--- src/rtl/cmem_arb.sv ---
// cmem_arb: round-robin line-fill arbiter onto one external read port, plus
// write-invalidate broadcast with taint re-fetch (built only with CMEM_ARB_INV_EN).
module cmem_arb #(
  parameter int N_REQ   = 2,
  parameter int BLK_LEN = 58,
  parameter int LINE    = 512
) (
  input  logic                     clk,
  input  logic                     rst,
  input  logic [N_REQ*BLK_LEN-1:0] r_addr,
  input  logic [N_REQ-1:0]         r_rd,
  output logic [LINE-1:0]          r_rdata,
  output logic [N_REQ-1:0]         r_dv,
  output logic [BLK_LEN-1:0]       m_addr,
  output logic                     m_rd,
  input  logic [LINE-1:0]          m_rdata,
  input  logic                     m_dv,
  input  logic [N_REQ*BLK_LEN-1:0] w_addr,
  input  logic [N_REQ-1:0]         w_wr,
  output logic [N_REQ-1:0]         w_stall,
  output logic [BLK_LEN-1:0]       inv_addr,
  output logic [N_REQ-1:0]         inv,
  output logic [N_REQ-1:0]         grant
);
  localparam int IW = (N_REQ > 1) ? $clog2(N_REQ) : 1;

  typedef enum logic [1:0] {IDLE, FETCH, RESP, GAP} state_t;

  function automatic logic [IW-1:0] rr_pick(input logic [N_REQ-1:0] req,
                                            input logic [IW-1:0] start);
    int j;
    logic found;
    rr_pick = '0;
    found = 1'b0;
    for (int k = 0; k < N_REQ; k++) begin
      j = int'(start) + k;
      if (j >= N_REQ) j = j - N_REQ;
      if (!found && req[j]) begin
        found = 1'b1;
        rr_pick = IW'(j);
      end
    end
  endfunction

  function automatic logic [IW-1:0] inc(input logic [IW-1:0] x);
    return (x == IW'(N_REQ - 1)) ? '0 : x + IW'(1);
  endfunction

  state_t             state, state_nx;
  logic [IW-1:0]      g, ptr, pick;
  logic [BLK_LEN-1:0] a;
  logic               refetch, refetch_nx;
  logic               taint_hit;

  assign pick   = rr_pick(r_rd, ptr);
  assign m_addr = a;

  always_comb begin
    state_nx   = state;
    refetch_nx = refetch;
    m_rd       = 1'b0;
    grant      = '0;
    r_dv       = '0;
    case (state)
      IDLE: if (|r_rd) state_nx = FETCH;
      FETCH: begin
        m_rd     = 1'b1;
        grant[g] = 1'b1;
        if (m_dv) begin
          // A tainted line is discarded and fetched again after one idle cycle.
          if (taint_hit) begin
            state_nx   = GAP;
            refetch_nx = 1'b1;
          end else begin
            state_nx = RESP;
          end
        end
      end
      RESP: begin
        r_dv[g]  = 1'b1;
        grant[g] = 1'b1;
        state_nx = GAP;
      end
      default: begin
        state_nx   = refetch ? FETCH : IDLE;
        refetch_nx = 1'b0;
      end
    endcase
  end

  always_ff @(posedge clk) begin
    if (rst) begin
      state   <= IDLE;
      g       <= '0;
      a       <= '0;
      ptr     <= '0;
      refetch <= 1'b0;
      r_rdata <= '0;
    end else begin
      state   <= state_nx;
      refetch <= refetch_nx;
      if (state == IDLE && |r_rd) begin
        g <= pick;
        a <= r_addr[pick*BLK_LEN +: BLK_LEN];
      end
      if (state == FETCH && m_dv) r_rdata <= m_rdata;
      if (state == RESP) ptr <= inc(g);
    end
  end

`ifdef CMEM_ARB_INV_EN
  logic [N_REQ-1:0]   sv, sv_nx, drain, drain_nx, load;
  logic [BLK_LEN-1:0] sa [N_REQ];
  logic [IW-1:0]      iptr, iptr_nx, di;
  logic               taint, hit;

  always_comb begin
    di       = rr_pick(sv, iptr);
    drain    = '0;
    inv      = '0;
    inv_addr = '0;
    if (|sv) begin
      drain[di] = 1'b1;
      inv       = ~drain;
      inv_addr  = sa[di];
    end
    load     = w_wr & (~sv | drain);
    sv_nx    = (sv & ~drain) | load;
    iptr_nx  = (|sv) ? inc(di) : iptr;
    // Stall is registered, so look ahead at which slot drains next cycle.
    drain_nx = '0;
    if (|sv_nx) drain_nx[rr_pick(sv_nx, iptr_nx)] = 1'b1;
    hit = (state == FETCH) && (|sv) && (inv_addr == a) && inv[g];
  end

  assign taint_hit = taint | hit;

  always_ff @(posedge clk) begin
    if (rst) begin
      sv      <= '0;
      iptr    <= '0;
      taint   <= 1'b0;
      w_stall <= '0;
      for (int i = 0; i < N_REQ; i++) sa[i] <= '0;
    end else begin
      sv      <= sv_nx;
      iptr    <= iptr_nx;
      w_stall <= sv_nx & ~drain_nx;
      for (int i = 0; i < N_REQ; i++)
        if (load[i]) sa[i] <= w_addr[i*BLK_LEN +: BLK_LEN];
      if (state == FETCH) taint <= m_dv ? 1'b0 : taint_hit;
    end
  end
`else
  logic unused_w;
  assign unused_w  = ^{w_addr, w_wr};
  assign taint_hit = 1'b0;
  assign inv       = '0;
  assign inv_addr  = '0;
  assign w_stall   = '0;
`endif

endmodule

--- config.mk ---
export PLATFORM = ihp-sg13g2
export DESIGN_NAME = cmem_arb
export DESIGN_NICKNAME = d
export VERILOG_FILES = /design/src/rtl/cmem_arb.sv
export SDC_FILE = /design/constraint.sdc
export NUM_CORES = 1
export LEC_CHECK = 0
export ABC_AREA = 1
export BUFFER_PORTS_ARGS = -buffer_cell sg13g2_buf_2
export CAP_MARGIN = 20
export CELL_PAD_IN_SITES_DETAIL_PLACEMENT = 0
export CELL_PAD_IN_SITES_GLOBAL_PLACEMENT = 1
export CORE_AREA = 20 20 460 463
export CTS_CLUSTER_DIAMETER = 60
export DETAILED_ROUTE_END_ITERATION = 12
export DIE_AREA = 0 0 480 483
export HOLD_SLACK_MARGIN = 0.02
export PLACE_DENSITY = 0.66
export SYNTH_ARGS = -nofsm -noshare
export SYNTH_HDL_FRONTEND = slang
export SYNTH_SLANG_ARGS = --single-unit
--- constraint.sdc ---
create_clock -name clk -period 2.21 [get_ports clk]
set_input_delay 0.3315 -clock clk [delete_from_list [all_inputs] [get_ports clk]]
set_output_delay 0.3315 -clock clk [all_outputs]
set_load 0.02 [all_outputs]
--- ihp-sg13g2_excerpts/config.mk ---
# Excerpt of ihp-sg13g2/config.mk
# The design's config.mk overrides what is set with ?=.
export DONT_USE_CELLS += \
sg13g2_lgcp_1 \
sg13g2_sighold \
sg13g2_slgcp_1 \
sg13g2_dfrbp_2
export CORE_MARGIN ?= 17.5
export PLACE_DENSITY ?= 0.65
export MIN_ROUTING_LAYER    ?= Metal2
export MAX_ROUTING_LAYER    ?= Metal5
--- ihp-sg13g2_excerpts/tech.lef ---
# Excerpt of ihp-sg13g2/lef/sg13g2_tech.lef
LAYER Metal2
  TYPE ROUTING ;
  DIRECTION VERTICAL ;
  PITCH 0.48 ;
  WIDTH 0.20 ;
END Metal2
LAYER Metal3
  TYPE ROUTING ;
  DIRECTION HORIZONTAL ;
  PITCH 0.42 ;
  WIDTH 0.20 ;
END Metal3
LAYER Metal4
  TYPE ROUTING ;
  DIRECTION VERTICAL ;
  PITCH 0.48 ;
  WIDTH 0.20 ;
END Metal4
LAYER Metal5
  TYPE ROUTING ;
  DIRECTION HORIZONTAL ;
  PITCH 0.42 ;
  WIDTH 0.20 ;
END Metal5
# Excerpt of ihp-sg13g2/lef/sg13g2_stdcell.lef
SITE CoreSite
  CLASS CORE ;
  SIZE 0.48 BY 3.78 ;
END CoreSite
--- ihp-sg13g2_excerpts/setRC.tcl ---
# Excerpt of ihp-sg13g2/setRC.tcl
# Resistance in kohm and capacitance in pF, per um of wire. Final timing uses extracted values instead.
set_layer_rc -layer Metal2 -resistance 2.53519E-03 -capacitance 1.69121E-04
set_layer_rc -layer Metal3 -resistance 1.54329E-03 -capacitance 1.82832E-04
set_layer_rc -layer Metal4 -resistance 6.31424E-04 -capacitance 1.66454E-04
set_layer_rc -layer Metal5 -resistance 6.84051E-04 -capacitance 8.57431E-05
set_wire_rc -signal -resistance 2.07259E-03 -capacitance 1.73072E-04
set_wire_rc -clock -resistance 2.48603E-03 -capacitance 1.44812E-04
--- ihp-sg13g2_excerpts/cells.lib ---
/* An excerpt, not the whole library; the values are those that the flow read. Cells: for some kinds
   of gate, the type with the most total area after synthesis (run 1). Some cells of the worst setup
   path after synthesis (run 1) are included. Delay tables are given for some arcs of that path, cut
   to the rows and columns near its slews and loads. Everything else is left out. */
/* ihp-sg13g2/lib/sg13g2_stdcell_typ_1p20V_25C.lib */
library (sg13g2_stdcell_typ_1p20V_25C) {
  delay_model : table_lookup;
  capacitive_load_unit (1,pf);
  leakage_power_unit : "1pW";
  time_unit : "1ns";
  voltage_unit : "1V";
  input_threshold_pct_fall : 50;
  input_threshold_pct_rise : 50;
  nom_temperature : 25;
  nom_voltage : 1.2;
  output_threshold_pct_fall : 50;
  output_threshold_pct_rise : 50;
  slew_lower_threshold_pct_fall : 20;
  slew_lower_threshold_pct_rise : 20;
  slew_upper_threshold_pct_fall : 80;
  slew_upper_threshold_pct_rise : 80;
  operating_conditions (sg13g2_stdcell_typ_1p20V_25C) {
    process : 1;
    temperature : 25;
    voltage : 1.2;
  }
  lu_table_template (TIMING_DELAY_7x7ds1) {
    variable_1 : input_net_transition;
    variable_2 : total_output_net_capacitance;
  }
  cell (sg13g2_buf_16) {
    area : 45.36;
    cell_leakage_power : 1385.39;
    pin (X) {
      direction : "output";
      function : "A";
      timing () {
        related_pin : "A";
        timing_sense : positive_unate;
        timing_type : combinational;
        cell_rise (TIMING_DELAY_7x7ds1) {
          index_1 ("0.0186, 0.0966");
          index_2 ("0.001, 0.3744");
          values ( \
            "0.0559696, 0.129942", \
            "0.09361, 0.168776" \
          );
        }
      }
    }
    pin (A) {
      direction : "input";
      capacitance : 0.0170499;
    }
  }
  cell (sg13g2_buf_4) {
    area : 14.5152;
    pin (X) {
      direction : "output";
      function : "A";
      timing () {
        related_pin : "A";
        timing_sense : positive_unate;
        timing_type : combinational;
        cell_fall (TIMING_DELAY_7x7ds1) {
          index_1 ("0.0186, 0.0966");
          index_2 ("0.001, 0.0936");
          values ( \
            "0.0624446, 0.126646", \
            "0.0998451, 0.165055" \
          );
        }
      }
    }
    pin (A) {
      direction : "input";
      capacitance : 0.00370215;
    }
  }
  cell (sg13g2_buf_8) {
    area : 23.5872;
    pin (X) {
      direction : "output";
      function : "A";
      timing () {
        related_pin : "A";
        timing_sense : positive_unate;
        timing_type : combinational;
        cell_fall (TIMING_DELAY_7x7ds1) {
          index_1 ("0.0186, 0.0966");
          index_2 ("0.001, 0.1872, 0.312");
          values ( \
            "0.0630408, 0.128584, 0.164302", \
            "0.100198, 0.166951, 0.202729" \
          );
        }
      }
    }
    pin (A) {
      direction : "input";
      capacitance : 0.00856578;
    }
  }
  cell (sg13g2_dfrbpq_1) {
    area : 48.9888;
    cell_leakage_power : 510.516;
    pin (Q) {
      direction : "output";
      function : "IQ";
      timing () {
        related_pin : "CLK";
        timing_sense : non_unate;
        timing_type : rising_edge;
        cell_fall (TIMING_DELAY_7x7ds1) {
          index_1 ("0.0186, 0.0966, 0.174");
          index_2 ("0.001, 0.0234, 0.039");
          values ( \
            "0.154285, 0.209118, 0.243731", \
            "0.191894, 0.246853, 0.281603", \
            "0.217177, 0.272107, 0.306819" \
          );
        }
      }
    }
    pin (CLK) {
      direction : "input";
      capacitance : 0.00276968;
    }
    pin (D) {
      direction : "input";
      capacitance : 0.00141962;
    }
    pin (RESET_B) {
      direction : "input";
      capacitance : 0.00508666;
    }
    ff (IQ,IQN) {
      clear : "RESET_B'";
      clocked_on : "CLK";
      next_state : "D";
    }
  }
  cell (sg13g2_inv_4) {
    area : 10.8864;
    pin (Y) {
      direction : "output";
      function : "!(A)";
      timing () {
        related_pin : "A";
        timing_sense : negative_unate;
        timing_type : combinational;
        cell_rise (TIMING_DELAY_7x7ds1) {
          index_1 ("0.0186, 0.0966");
          index_2 ("0.001, 0.0936");
          values ( \
            "0.01671, 0.0844096", \
            "0.031066, 0.126824" \
          );
        }
      }
    }
    pin (A) {
      direction : "input";
      capacitance : 0.0112211;
    }
  }
  cell (sg13g2_nand2_1) {
    area : 7.2576;
    cell_leakage_power : 81.2456;
    pin (Y) {
      direction : "output";
      function : "!(A*B)";
    }
    pin (A) {
      direction : "input";
      capacitance : 0.00288593;
    }
    pin (B) {
      direction : "input";
      capacitance : 0.00297812;
    }
  }
  cell (sg13g2_nand2_2) {
    area : 10.8864;
    pin (Y) {
      direction : "output";
      function : "!(A*B)";
      timing () {
        related_pin : "A";
        timing_sense : negative_unate;
        timing_type : combinational;
        cell_fall (TIMING_DELAY_7x7ds1) {
          index_1 ("0.0966, 0.174");
          index_2 ("0.001, 0.0468");
          values ( \
            "0.0486642, 0.169885", \
            "0.0604594, 0.205843" \
          );
        }
      }
    }
    pin (A) {
      direction : "input";
      capacitance : 0.00559162;
    }
    pin (B) {
      direction : "input";
      capacitance : 0.00571313;
    }
  }
  cell (sg13g2_nor3_2) {
    area : 16.3296;
    cell_leakage_power : 185.71;
    pin (Y) {
      direction : "output";
      function : "!(A+B+C)";
      timing () {
        related_pin : "C";
        timing_sense : negative_unate;
        timing_type : combinational;
        cell_rise (TIMING_DELAY_7x7ds1) {
          index_1 ("0.0186, 0.0966, 0.174");
          index_2 ("0.001, 0.0468, 0.078");
          values ( \
            "0.0462979, 0.253526, 0.390759", \
            "0.0695274, 0.282839, 0.420789", \
            "0.0837911, 0.313448, 0.451341" \
          );
        }
      }
    }
    pin (A) {
      direction : "input";
      capacitance : 0.00575969;
    }
    pin (B) {
      direction : "input";
      capacitance : 0.0057518;
    }
    pin (C) {
      direction : "input";
      capacitance : 0.00557185;
    }
  }
}
[After elaboration in Yosys (flattened, before gate mapping)]
Cells that the tools add are included.
Cells by class
  add/subtract/negate cells: 4
  multipliers: 1
  magnitude comparators: 6
  equality and inequality tests: 4
  shift operators: 1
  muxes and demuxes: 20
  reductions and logical operators: 9
Operators with widths (number)
  116-bit by 8-bit variable part select with 58-bit output: 1
  32-bit by 3-bit less-than comparator with 1-bit output (second input constant): 2
  32-bit 2-to-1 mux: 2
  1-bit 2-to-1 mux: 12
  2-bit 2-to-1 mux: 4
  1-bit by 5-bit multiplier with 6-bit output (second input constant): 1
  2-bit one-hot mux with 3 select lines: 1
  1-bit logical AND: 4
  2-bit inequality test (second input constant): 2
  2-bit OR reduction: 2
  1-bit by 2-bit subtractor with 3-bit output (second input constant): 1
  2-bit by 2-bit subtractor with 3-bit output (second input constant): 1
  1-bit by 1-bit adder with 2-bit output (second input constant): 1
  2-bit by 1-bit equality test with 1-bit output (second input constant): 1
  2-bit equality test (second input constant): 1
  1-bit by 2-bit >= comparator with 1-bit output (second input constant): 1
  2-bit >= comparator (second input constant): 1
  2-bit zero test: 1
  1-bit by 2-bit less-than comparator with 1-bit output (second input constant): 1
  2-bit AND reduction: 1
  1-bit adder (second input constant): 1
  1-bit demux with 1-bit select: 1
  1-bit >= comparator (second input constant): 1
  1-bit zero test: 1
Storage, ports and cells
  bits in registers: 574
  output and inout port bits: 637
  word-level logic and storage cells: 50

[Longest topological paths before layout]
Gate-level depths: netlist (run 1).
  word-level depth: 11
  gate-level depth with buffers: 10
  depth with buffers taken out: 7

[Worst setup path after synthesis (run 1)]
OpenSTA, ideal clock, no wires.
  path type: reg2reg
  from: reg state[1]
  to: reg r_rdata[0]
  arrival time: 915 ps
  setup slack: 1167 ps
  cell stages (with the launch flop): 11
  buffers on the path: 5
  period minus slack after synthesis: 1043 ps
  cells stage by stage: dfrbpq_1 -> buf_4 -> nor2_2 -> nand2_2 -> buf_8 -> inv_4 -> buf_16 -> buf_16 -> buf_16 -> nor2_2 -> nor3_2
Between the ends
  cells in the longest elaborated chain, start to end: 2
RTL lines
  start: declaration: RTL line 49  | state_t state, state_nx;
  start signal: assignment: RTL line 100  | state <= state_nx;
  2-bit by 1-bit equality test with 1-bit output: RTL line 106  | if (state == FETCH && m_dv) r_rdata <= m_rdata;
  1-bit logical AND: RTL line 106
  end signal: assignment: RTL line 106
  end: declaration: RTL line 12  | output logic [LINE-1:0] r_rdata,
Every way passes these cells.
A chain may end at the register's enable or synchronous reset.

[Worst setup path in the final report (run 1)]
  from: reg state[0]
  to: reg r_rdata[337]
The elaborated chain is that of the path after synthesis.

[Cells and area after synthesis (run 1), for the excerpt's cell types]
Instances and area
  dfrbpq_1: number 574, total area 28119.6 um2
  nor3_2: number 480, total area 7838.2 um2
  buf_16: number 54, total area 2449.4 um2
  nand2_1: number 181, total area 1313.6 um2
  buf_4: number 63, total area 914.5 um2
  buf_8: number 12, total area 283.0 um2
  inv_4: number 1, total area 10.9 um2
  nand2_2: number 1, total area 10.9 um2
  types not in the excerpt (13): number 1452, total area 12564.7 um2
  all cells: number 2818, total area 53504.8 um2

[Slew, load and delay along the worst setup path after synthesis (run 1)]
OpenSTA, ideal clock, no wires.
Start of the path
  path type: reg2reg
  clock arrival at the launching flip-flop: 0.0000 ns
Arc by arc
  dfrbpq_1: pins CLK to Q, edges rise to fall, input transition 0.0000 ns, output load 0.0036 pF, arc delay 0.1515 ns, output arrival 0.1515 ns
  buf_4: pins A to X, edges fall to fall, input transition 0.0218 ns, output load 0.0151 pF, arc delay 0.0737 ns, output arrival 0.2253 ns
  nor2_2: pins A to Y, edges fall to rise, input transition 0.0267 ns, output load 0.0316 pF, arc delay 0.1333 ns, output arrival 0.3586 ns
  nand2_2: pins A to Y, edges rise to fall, input transition 0.1466 ns, output load 0.0084 pF, arc delay 0.0785 ns, output arrival 0.4371 ns
  buf_8: pins A to X, edges fall to fall, input transition 0.0586 ns, output load 0.0365 pF, arc delay 0.0947 ns, output arrival 0.5318 ns
  inv_4: pins A to Y, edges fall to rise, input transition 0.0304 ns, output load 0.0173 pF, arc delay 0.0316 ns, output arrival 0.5633 ns
  buf_16: pins A to X, edges rise to rise, input transition 0.0273 ns, output load 0.1128 pF, arc delay 0.0824 ns, output arrival 0.6457 ns
  buf_16: pins A to X, edges rise to rise, input transition 0.0420 ns, output load 0.1734 pF, arc delay 0.1016 ns, output arrival 0.7472 ns
  buf_16: pins A to X, edges rise to rise, input transition 0.0571 ns, output load 0.0575 pF, arc delay 0.0858 ns, output arrival 0.8331 ns
  nor2_2: pins B to Y, edges rise to fall, input transition 0.0298 ns, output load 0.0054 pF, arc delay 0.0285 ns, output arrival 0.8616 ns
  nor3_2: pins C to Y, edges fall to rise, input transition 0.0373 ns, output load 0.0014 pF, arc delay 0.0537 ns, output arrival 0.9153 ns
End of the path
  arrival time: 0.9153 ns
  data required time: 2.0819 ns
  setup slack: 1.1666 ns

==> metrics.md, run 1 <==
| Metric | Value |
|---|---|
| Status | `finished with violations` |
| Failing checks | `max-fanout violations` |
| Clock Skews | `approximately 0.016 ns` |
| Routed vias/inst | `4.97` |
| Hold_buf cts | `0` |
| Slew HR | `0.888` |
| Post-cts sizing count | `0` |
| Tap Cells | `0` |
| PD cells | `451 nW/um^2` |
| Post-synthesis share of cell area spent on xor and xnor gates | `0` |
| Hold WC Path Type | `primary input to flop` |
| CTS buffer count | `between 100 and 150` |
| Antenna viol nets, final | `0` |
| # diodes | `0` |
| Compound-Gate Fraction of Synth Area | `0.0107` |
| CP arrival | `around 2.0 ns` |
| NumNets Final | `5598` |
| Die Y-Extent | `slightly below 500 um` |
| # IOs | `1388` |
| Synth Area per Inst | `around 19 um^2` |
| Synthesized area | `between 50000 and 60000 um^2` |
| Final core occ | `0.385` |
| Mux cell area share after synthesis | `0` |
| Hpwl dp | `158000 um` |
| First-pass GRT wire length | `243000 um` |
| WP buf/inv | `6` |
| Synth warnings | `1` |
| Final Hold Viols | `0` |
| Pins over their slew limit | `0` |
| Finished Layout Cells | `4928` |
| Synth cell types | `21` |
| Peak VDD IR | `roughly 11 mV` |
| Fmax | `around 580 MHz` |
| Worst-path clk slew | `around 0.020 ns` |
| Actual slew at the worst max-slew pin | `0.282 ns` |
| DRT iter0 DRCs | `between 1000 and 1500` |
| Syn Inst Count | `between 2000 and 3000` |
| Simple-gate share of the synthesized area | `0.369` |
| Detailed-route via count | `about 24000` |
| Worst setup SP type | `flop` |
| Overall routing resource usage | `0.0985` |
| Die W | `480 um` |
| Port-buffer cells | `approximately 1200` |
| Die footprint | `between 200000 and 250000 um^2` |
| Avg WL per Cell | `~37 um` |
| Worst skew pair latency | `between 0.3 and 0.4 ns` |
| Largest net degree at the start of global routing | `17` |
| Final Setup Violations | `0` |
| CTS Buffer Depth | `3` |
| Max incr delay on CP | `around 0.27 ns` |
| Clock sinks | `roughly 570` |
| Leakage | `approximately 8000 nW` |
| Seq/Total Area, Yosys | `0.526` |
| Share of cells above drive strength 1 | `0.485` |
| Vias in the first global route | `about 27000` |
| Commonest cells after routing, fill and taps aside | `1234 x buf_2, 574 x dfrbpq_1, 574 x tiehi, 559 x nor2_1, 480 x nor3_2` |
| Synth-to-Final Area Change | `38.7%` |
| Setup TNS | `0 ns` |
| Root buffer cell | `buf_16` |
| Max-fanout violation count | `1` |
| Drt pass-1 iters | `5` |
| Initial antenna violation count | `8` |
| Largest family of logic cells by synthesized area | `simple AND/OR/NAND/NOR gates` |
| Core Rows | `roughly 120` |
| Crit-path cells | `inv_2 -> nor2_2 -> nand2_2 -> inv_4 -> buf_8 -> buf_8 -> buf_1 -> buf_1 -> nor2_1 -> nor3_2` |
| Final WL | `between 150000 and 200000 um` |
| DRC Markers | `0` |
| Maximum fanout along the worst path | `8` |
| Grt total ovfl | `0` |
| Placed cells | `4730` |
| Slowest library cell on the worst path | `buf_1` |
| Core Region | `just under 200000 um^2` |
| Gpl congestion | `0.623` |
| CP required | `2.44 ns` |
| CTS tree | `built` |
| Fin crit share | `0.780` |
| Most common library cell in the layout ignoring fill and taps | `buf_2` |
| Delay-heaviest family, CP | `buffers and inverters` |
| Post-CTS setup buffers | `0` |
| RSZ-0062 raised after global routing | `false` |
| Setup Crit Path Kind | `flop to flop` |
| CP Capture Type | `flop` |
| Initial Util | `0.278` |
| #FFs+latches synth | `approximately 570` |
| Max_cap viols | `0` |
| Final min period | `~1.7 ns` |
| CTS H-tree lvls | `4` |
==> worst register-to-register path: stages, from the launching register on <==
cell and delay (ns):
dfrbpq_1 0.19, inv_2 0.04, nor2_2 0.09, nand2_2 0.25, inv_4 0.19, buf_8 0.14, buf_8 0.09, buf_1 0.17
buf_1 0.27, nor2_1 0.10, nor3_2 0.07
==> kinds of logic (layout without fill, tap and decap cells) <==
group           Yosys count  after routing
simple gates           1844           1844
flops                   574            574
buf+inv                 335           1811
compound gates           63             63
other cells               2            636
==> metrics by stage <==
step	area (um^2)	setup slack [ns]	hold slack (ns)	power [mW]
2_1_floorplan	58100	1.17	0.287	18.1
3_3_place_gp	67100	0.468	0.295	19.5
3_5_place_dp	67100	0.349	0.296	19.5
4_1_cts	74200	0.406	0.0380	33.6
5_1_grt	74200	0.270	0.0293	34.4
6_report	74200	0.487	0.165	33.4
==> registers in the layout (all words and copies together), names as in the netlist <==
| register | cells |
|---|---|
| state | 2 |
| ptr | 1 |
| g | 1 |
| m_addr | 58 |
| r_rdata | 512 |
==> layer usage <==
layer / vias to the layer above / track usage / wire length (um)
Metal1: 12889 / - / -
Metal2: 11260 / 0.229 / 92800
Metal3: 320 / 0.169 / 85900
Metal4: 16 / 0.00133 / 3430
Metal5: - / 0 / 117
==> area by class of cell <==
cell class	count	area, um^2
multi-input cells	1907	20300
inverters	67	385
clock buffers	161	6820
repair buffers	1546	13700
flip-flops and latches	574	28100
clock inverters	37	254
tie cells	636	4620
fillers	12398	119000
==> Yosys cell counts <==
cell type	count	area [um^2]
dfrbpq_1	574	28100
nor2_1	559	4060
nor3_2	480	7840
nor2_2	473	5150
nand2_1	181	1310
buf_1	123	893
nor2b_1	117	1060
inv_1	64	348
buf_4	63	914
a21oi_1	62	562
buf_16	54	2450
nor3_1	33	299
buf_2	16	145
buf_8	12	283
inv_2	1	7.26
inv_4	1	10.9
inv_8	1	18.1
nand2_2	1	10.9
o21ai_1	1	9.07
tiehi	1	7.26
tielo	1	7.26
==> where the power goes <==
part           internal (mW)  switching [mW]  total [mW]
logic                   1.49            2.44        3.93
clock network           9.90            4.11        14.0
registers               15.2           0.334        15.5
total                   26.6            6.88        33.4
==> worst paths after layout <==
check                           slack [ns]                         to  depth (start not counted)                 startpoint
worst max-delay path                  0.49  r_rdata[337]$_SDFFE_PP0P_                         10      state[0]$_SDFFE_PP0P_
worst min-delay path                  0.16  r_rdata[422]$_SDFFE_PP0P_                          3               m_rdata[422]
worst max register to register        0.49  r_rdata[337]$_SDFFE_PP0P_                         10      state[0]$_SDFFE_PP0P_
worst min register to register        0.30  r_rdata[296]$_SDFFE_PP0P_                          2  r_rdata[296]$_SDFFE_PP0P_
No activity file was read; power rests on OpenSTA's default activity.
==> run 2, diff against run 1 <==
CORE_AREA = 20 20 451 454   (was 20 20 460 463)
DIE_AREA = 0 0 471 474   (was 0 0 480 483)
PLACE_DENSITY = 0.68   (was 0.66)
clock period = 1.6 ns   (was 2.21 ns; I/O delays follow)
==> run 2 against run 1 <==
The flow still finishes with violations (max-fanout violations). Register-to-register slack got worse by 0.33 ns. Clock power rose by 19%. Via count rose by 7.8%. Power rose by 32%. Critical endpoint is now r_rdata[84]$_SDFFE_PP0P_.
==> metrics.md, run 2 (same netlist as run 1, synthesis figures left out) <==
| Metric | Value |
|---|---|
| Switching Share | `0.211` |
| Initial antenna violation count | `15` |
| Register area | `approximately 28000 um^2` |
| Share of cells above drive strength 1 | `0.457` |
| Antenna viol nets, final | `0` |
| Hold WC Path Type | `primary input to flop` |
| RSZ-0062 raised after global routing | `false` |
| Slew HR | `0.890` |
| Final min period | `about 1.4 ns` |
| Routed vias/inst | `between 4 and 5` |
| NumNets Final | `6016` |
| Root buffer cell | `buf_16` |
| CP Capture Type | `flop` |
| Detailed-route via count | `about 26000` |
| Fmax | `roughly 700 MHz` |
| Vias in the first global route | `around 28000` |
| Flop pwr share | `0.485` |
| Largest net degree at the start of global routing | `17` |
| CP required | `approximately 1.8 ns` |
| Pins over their slew limit | `0` |
| Setup Crit Path Kind | `flop to flop` |
| CTS H-tree lvls | `4` |
| Overall routing resource usage | `0.102` |
| Final Setup Violations | `0` |
| Die W | `between 400 and 500 um` |
| Drt pass-1 iters | `5` |
| Beginning of the worst register-to-register path | `state[0]$_SDFFE_PP0P_` |
| Synth-to-Final Area Change | `49.8%` |
| Die Y-Extent | `474 um` |
| DRT iter0 DRCs | `approximately 1200` |
| Maximum fanout along the worst path | `8` |
| Gpl congestion | `between 0.6 and 0.7` |
| Final Power | `44.2 mW` |
| Core Rows | `about 110` |
| Clock sinks | `between 500 and 600` |
| Fin crit share | `0.900` |
| Filler Cells Inserted | `roughly 11000` |
| Commonest cells after routing, fill and taps aside | `1291 x buf_2, 574 x dfrbpq_1, 574 x tiehi, 559 x nor2_1, 480 x nor3_2` |
| Peak VDD IR | `roughly 13 mV` |
| Logic pwr share | `0.140` |
| Wl on Metal2 | `between 90000 and 100000 um` |
| Clock Skews | `~0.014 ns` |
| Final WL | `roughly 180000 um` |
| P_sw | `around 9.3 mW` |
| Max reg flops | `about 500` |
| # IOs | `~1400` |
| Avg WL per Cell | `approximately 34 um` |
| First-pass GRT wire length | `between 200000 and 250000 um` |
| Setup TNS | `0 ns` |
| Placed cells | `around 4700` |
| Post-CTS setup buffers | `0` |
| Most common library cell in the layout ignoring fill and taps | `buf_2` |
| Worst-path clk slew | `about 0.020 ns` |
| Finished Layout Cells | `5330` |
| CTS buffer count | `about 110` |
| Failing checks | `max-fanout violations` |
| Final Hold Viols | `0` |
| DRC Markers | `0` |
| CTS Buffer Depth | `3` |
| Max_cap viols | `0` |
| Leakage | `7190 nW` |
| Worst skew pair latency | `~0.37 ns` |
| CP arrival | `between 1.5 and 2 ns` |
| Actual slew at the worst max-slew pin | `between 0.2 and 0.3 ns` |
| Tap Cells | `0` |
| Grt total ovfl | `0` |
| Internal power | `around 35 mW` |
| Hpwl dp | `154000 um` |
| Max-fanout violation count | `1` |
| Die footprint | `roughly 220000 um^2` |
| CP Launch Point | `state[0]$_SDFFE_PP0P_` |
| Reg with most FFs | `r_rdata` |
| Metal3 wire len | `85600 um` |
| Core Region | `roughly 190000 um^2` |
| Metal4 Wirelength | `roughly 3300 um` |
| Hold Crit Start | `m_rdata[424]` |
| PD cells | `551 nW/um^2` |
| Area taken by multi-input logic gates | `a little over 20000 um^2` |
| Clock group share of total power | `0.375` |
| CTS tree | `built` |
| Status | `finished with violations` |
| Initial Util | `0.288` |
| Worst setup SP type | `flop` |
| Port-buffer cells | `between 1000 and 1500` |
==> run 2: cell count changes in the layout (fill, tap and decap cells not counted), sizes merged <==
cell / previous run / this run
antennanp: 0 / 1
buf: 1707 / 1686
dlygate4sd3: 0 / 410
inv: 104 / 116
==> run 2: cell type report <==
class	instances	area share
Multi-Input combinational cell	1907	0.253
Clock buffer	126	0.0691
Inverter	67	0.00489
Clock inverter	49	0.00459
Sequential cell	574	0.351
Timing Repair Buffer	1970	0.260
Antenna cell	1	0.0000679
Tie cell	636	0.0576
==> run 2: stage by stage <==
step	utilization	setup slack (ns)	hold slack, ns	area [um^2]
floorplan	-	0.557	0.287	58100
global placement	0.364	0.137	0.295	67500
detailed placement	0.364	0.0846	0.296	67500
CTS	0.430	0.101	0.0201	79800
global route	0.432	0.00701	0.0202	80200
finish	0.432	0.161	0.101	80200
==> run 2: worst paths after layout <==
check	to	slack, ns	cells past startpoint
worst max-delay path	r_rdata[84]$_SDFFE_PP0P_	0.16	9
worst min-delay path	r_rdata[424]$_SDFFE_PP0P_	0.10	3
worst max register to register	r_rdata[84]$_SDFFE_PP0P_	0.16	9
worst min register to register	r_rdata[42]$_SDFFE_PP0P_	0.30	2
==> run 2: repair_timing <==
action                                 4_1_cts  5_1_grt
endpoints found under the hold margin      390       19
setup endpoints to repair                    0        7
hold buffers                               391       19
gates resized for setup                      0        2
==> run 2: layer usage <==
layer	track usage	part of all wire	up-vias
Metal3	0.174	0.47	438
Metal5	0.000559	0.0011	-
Metal1	-	-	13705
Metal4	0.000524	0.018	30
Metal2	0.241	0.51	12222
==> run 2: power groups by stage <==
stage	Clock (mW)	Sequential, mW	Combinational [mW]
floorplan	0	22.1	2.83
global placement	0	21.5	5.48
detailed placement	0	21.6	5.49
CTS	16.7	21.4	6.15
global route	17.3	21.5	6.69
finish	16.6	21.4	6.18
==> run 2: worst max-delay path, cell delays in order (launching register included) <==
cell	delay, ns
dfrbpq_1	0.19
inv_2	0.04
nor2_2	0.10
nand2_2	0.20
buf_2	0.20
buf_8	0.12
buf_1	0.15
buf_1	0.15
nor2_1	0.11
nor3_2	0.06
==> run 3, diff against run 2 <==
CELL_PAD_IN_SITES_DETAIL_PLACEMENT = 1   (was 0)
CELL_PAD_IN_SITES_GLOBAL_PLACEMENT = 2   (was 1)
CORE_AREA = 20 20 455 458   (was 20 20 451 454)
DIE_AREA = 0 0 475 478   (was 0 0 471 474)
PLACE_DENSITY = 0.79   (was 0.68)
==> run 3 against run 2 <==
The flow still finishes with violations (max-fanout violations). Global-route usage is 0.73 points higher. Power is 2.1% higher. Via count grew 4.3%. Highest routed layer unchanged. Worst setup slack better by 0.022 ns. Critical path depth is 1 lower. Clock skew increased by 0.020 ns. Critical path type unchanged. Sequential share of layout area shrank 0.51 points. Critical endpoint is now r_rdata[1]$_SDFFE_PP0P_. Sequential power about the same. First-iteration DRC count increased by 17%. Routed wire length increased by 11%. Fmax is 1.6% higher.
==> metrics.md, run 3 (same netlist as run 1, synthesis figures left out) <==
| Metric | Value |
|---|---|
| Pins over their slew limit | `0` |
| Port-buffer cells | `approximately 1200` |
| Share of cells above drive strength 1 | `0.455` |
| Detailed-route via count | `about 28000` |
| RSZ-0062 raised after global routing | `false` |
| Gpl congestion | `a little over 0.6` |
| Metal3 wire len | `89900 um` |
| Root buffer cell | `buf_16` |
| Overall routing resource usage | `0.110` |
| Setup Crit Path Kind | `flop to flop` |
| Leakage | `6850 nW` |
| Post-cts sizing count | `0` |
| Die W | `475 um` |
| Max incr delay on CP | `0.23 ns` |
| Max-fanout violation count | `1` |
| Failing checks | `max-fanout violations` |
| Final Hold Viols | `0` |
| Fmax | `706 MHz` |
| Tap Cells | `0` |
| Worst-path clk slew | `around 0.03 ns` |
| # IOs | `about 1400` |
| DRC Markers | `0` |
| CP arrival | `roughly 1.7 ns` |
| CTS tree | `built` |
| Commonest cells after routing, fill and taps aside | `1283 x buf_2, 574 x dfrbpq_1, 574 x tiehi, 559 x nor2_1, 480 x nor3_2` |
| Max_cap viols | `0` |
| Synth-to-Final Area Change | `52.0%` |
| Metal4 Wirelength | `between 4000 and 5000 um` |
| Initial antenna violation count | `13` |
| Max reg flops | `just over 500` |
| Peak VDD IR | `about 12 mV` |
| Reg with most FFs | `r_rdata` |
| Status | `finished with violations` |
| Maximum fanout along the worst path | `8` |
| DRT iter0 DRCs | `1386` |
| Largest net degree at the start of global routing | `17` |
| Clock sinks | `~570` |
| First-pass GRT wire length | `about 270000 um` |
| Vias in the first global route | `between 20000 and 30000` |
| Wl on Metal2 | `between 100000 and 150000 um` |
| Worst skew pair latency | `~0.38 ns` |
| Final min period | `roughly 1.4 ns` |
| CP required | `about 1.8 ns` |
| Die Y-Extent | `478 um` |
| CTS H-tree lvls | `4` |
| Actual slew at the worst max-slew pin | `about 0.33 ns` |
| Initial Util | `0.283` |
| Final Power | `~45 mW` |
| Die footprint | `~230000 um^2` |
| Grt total ovfl | `0` |
| NumNets Final | `6082` |
| Slowest library cell on the worst path | `buf_1` |
| Hpwl dp | `165000 um` |
| Core Region | `around 190000 um^2` |
| Antenna viol nets, final | `0` |
| Most common library cell in the layout ignoring fill and taps | `buf_2` |
| Routed vias/inst | `approximately 5` |
| CTS Buffer Depth | `3` |
| Final Setup Violations | `0` |
| Core Rows | `between 100 and 150` |
| CTS buffer count | `about 110` |
| PD cells | `~550 nW/um^2` |
| Clock Skews | `roughly 0.034 ns` |
| Drt pass-1 iters | `5` |
| Hold WC Path Type | `primary input to flop` |
| Final WL | `slightly above 200000 um` |
| Fin crit share | `0.886` |
| CP Capture Type | `flop` |
| Setup TNS | `0 ns` |
| Crit-path cells | `nor2_2 -> nand2_2 -> buf_4 -> buf_4 -> buf_1 -> buf_1 -> nor2_1 -> nor3_2` |
| Slew HR | `0.870` |
| Worst setup SP type | `flop` |
| Avg WL per Cell | `between 30 and 40 um` |
run 3: worst paths after layout:
kind,startpoint,endpoint,slack (ns),cells after the start
min reg2reg,r_rdata[117]$_SDFFE_PP0P_,r_rdata[117]$_SDFFE_PP0P_,0.30,2
max,state[1]$_SDFFE_PP0P_,r_rdata[1]$_SDFFE_PP0P_,0.18,8
max reg2reg,state[1]$_SDFFE_PP0P_,r_rdata[1]$_SDFFE_PP0P_,0.18,8
min,m_rdata[425],r_rdata[425]$_SDFFE_PP0P_,0.12,3
run 3: per-layer routing:
metal | share of wire | track usage | up-vias
Metal1 | - | - | 13862
Metal2 | 0.53 | 0.265 | 13153
Metal3 | 0.44 | 0.179 | 474
Metal4 | 0.024 | 0.00232 | 30
Metal5 | 0.0014 | 0 | -
run 3: cell type report:
type                    count  area [um^2]
clock buffers             134         5770
flip-flops and latches    574        28100
diodes                      2         10.9
tie cells                 636         4620
repair buffers           2033        21800
clock inverters            45          357
multi-input cells        1907        20300
inverters                  67          385
fillers                 13055       107000
run 3: metrics by stage:
step / setup WS, ns / instance area [um^2] / cells / utilization / hold slack, ns
floorplan: 0.557 / 58100 / 3452 / - / 0.287
finish: 0.183 / 81400 / 5398 / 0.431 / 0.115
detailed placement: 0.139 / 68000 / 4774 / 0.360 / 0.297
CTS: 0.173 / 79700 / 5293 / 0.422 / 0.0205
global route: 0.0221 / 81300 / 5396 / 0.431 / 0.0227
global placement: 0.148 / 68000 / 4771 / 0.360 / 0.296
run 3: where the power goes:
part | switching, mW | total [mW] | internal, mW
registers | 0.484 | 21.4 | 20.9
clock network | 5.51 | 17.2 | 11.7
logic | 3.72 | 6.47 | 2.75
run 3: worst max-delay path, delay by kind of cell, from the launching register on:
family | cells | cell delay, ns
buffers and inverters | 4 | 0.72
DFF | 1 | 0.21
and+or+nand+nor | 4 | 0.36
run 3: what timing repair did:
item	in CTS	in global routing
hold buffers	340	103
endpoints found under the hold margin	340	103
setup buffers	0	0
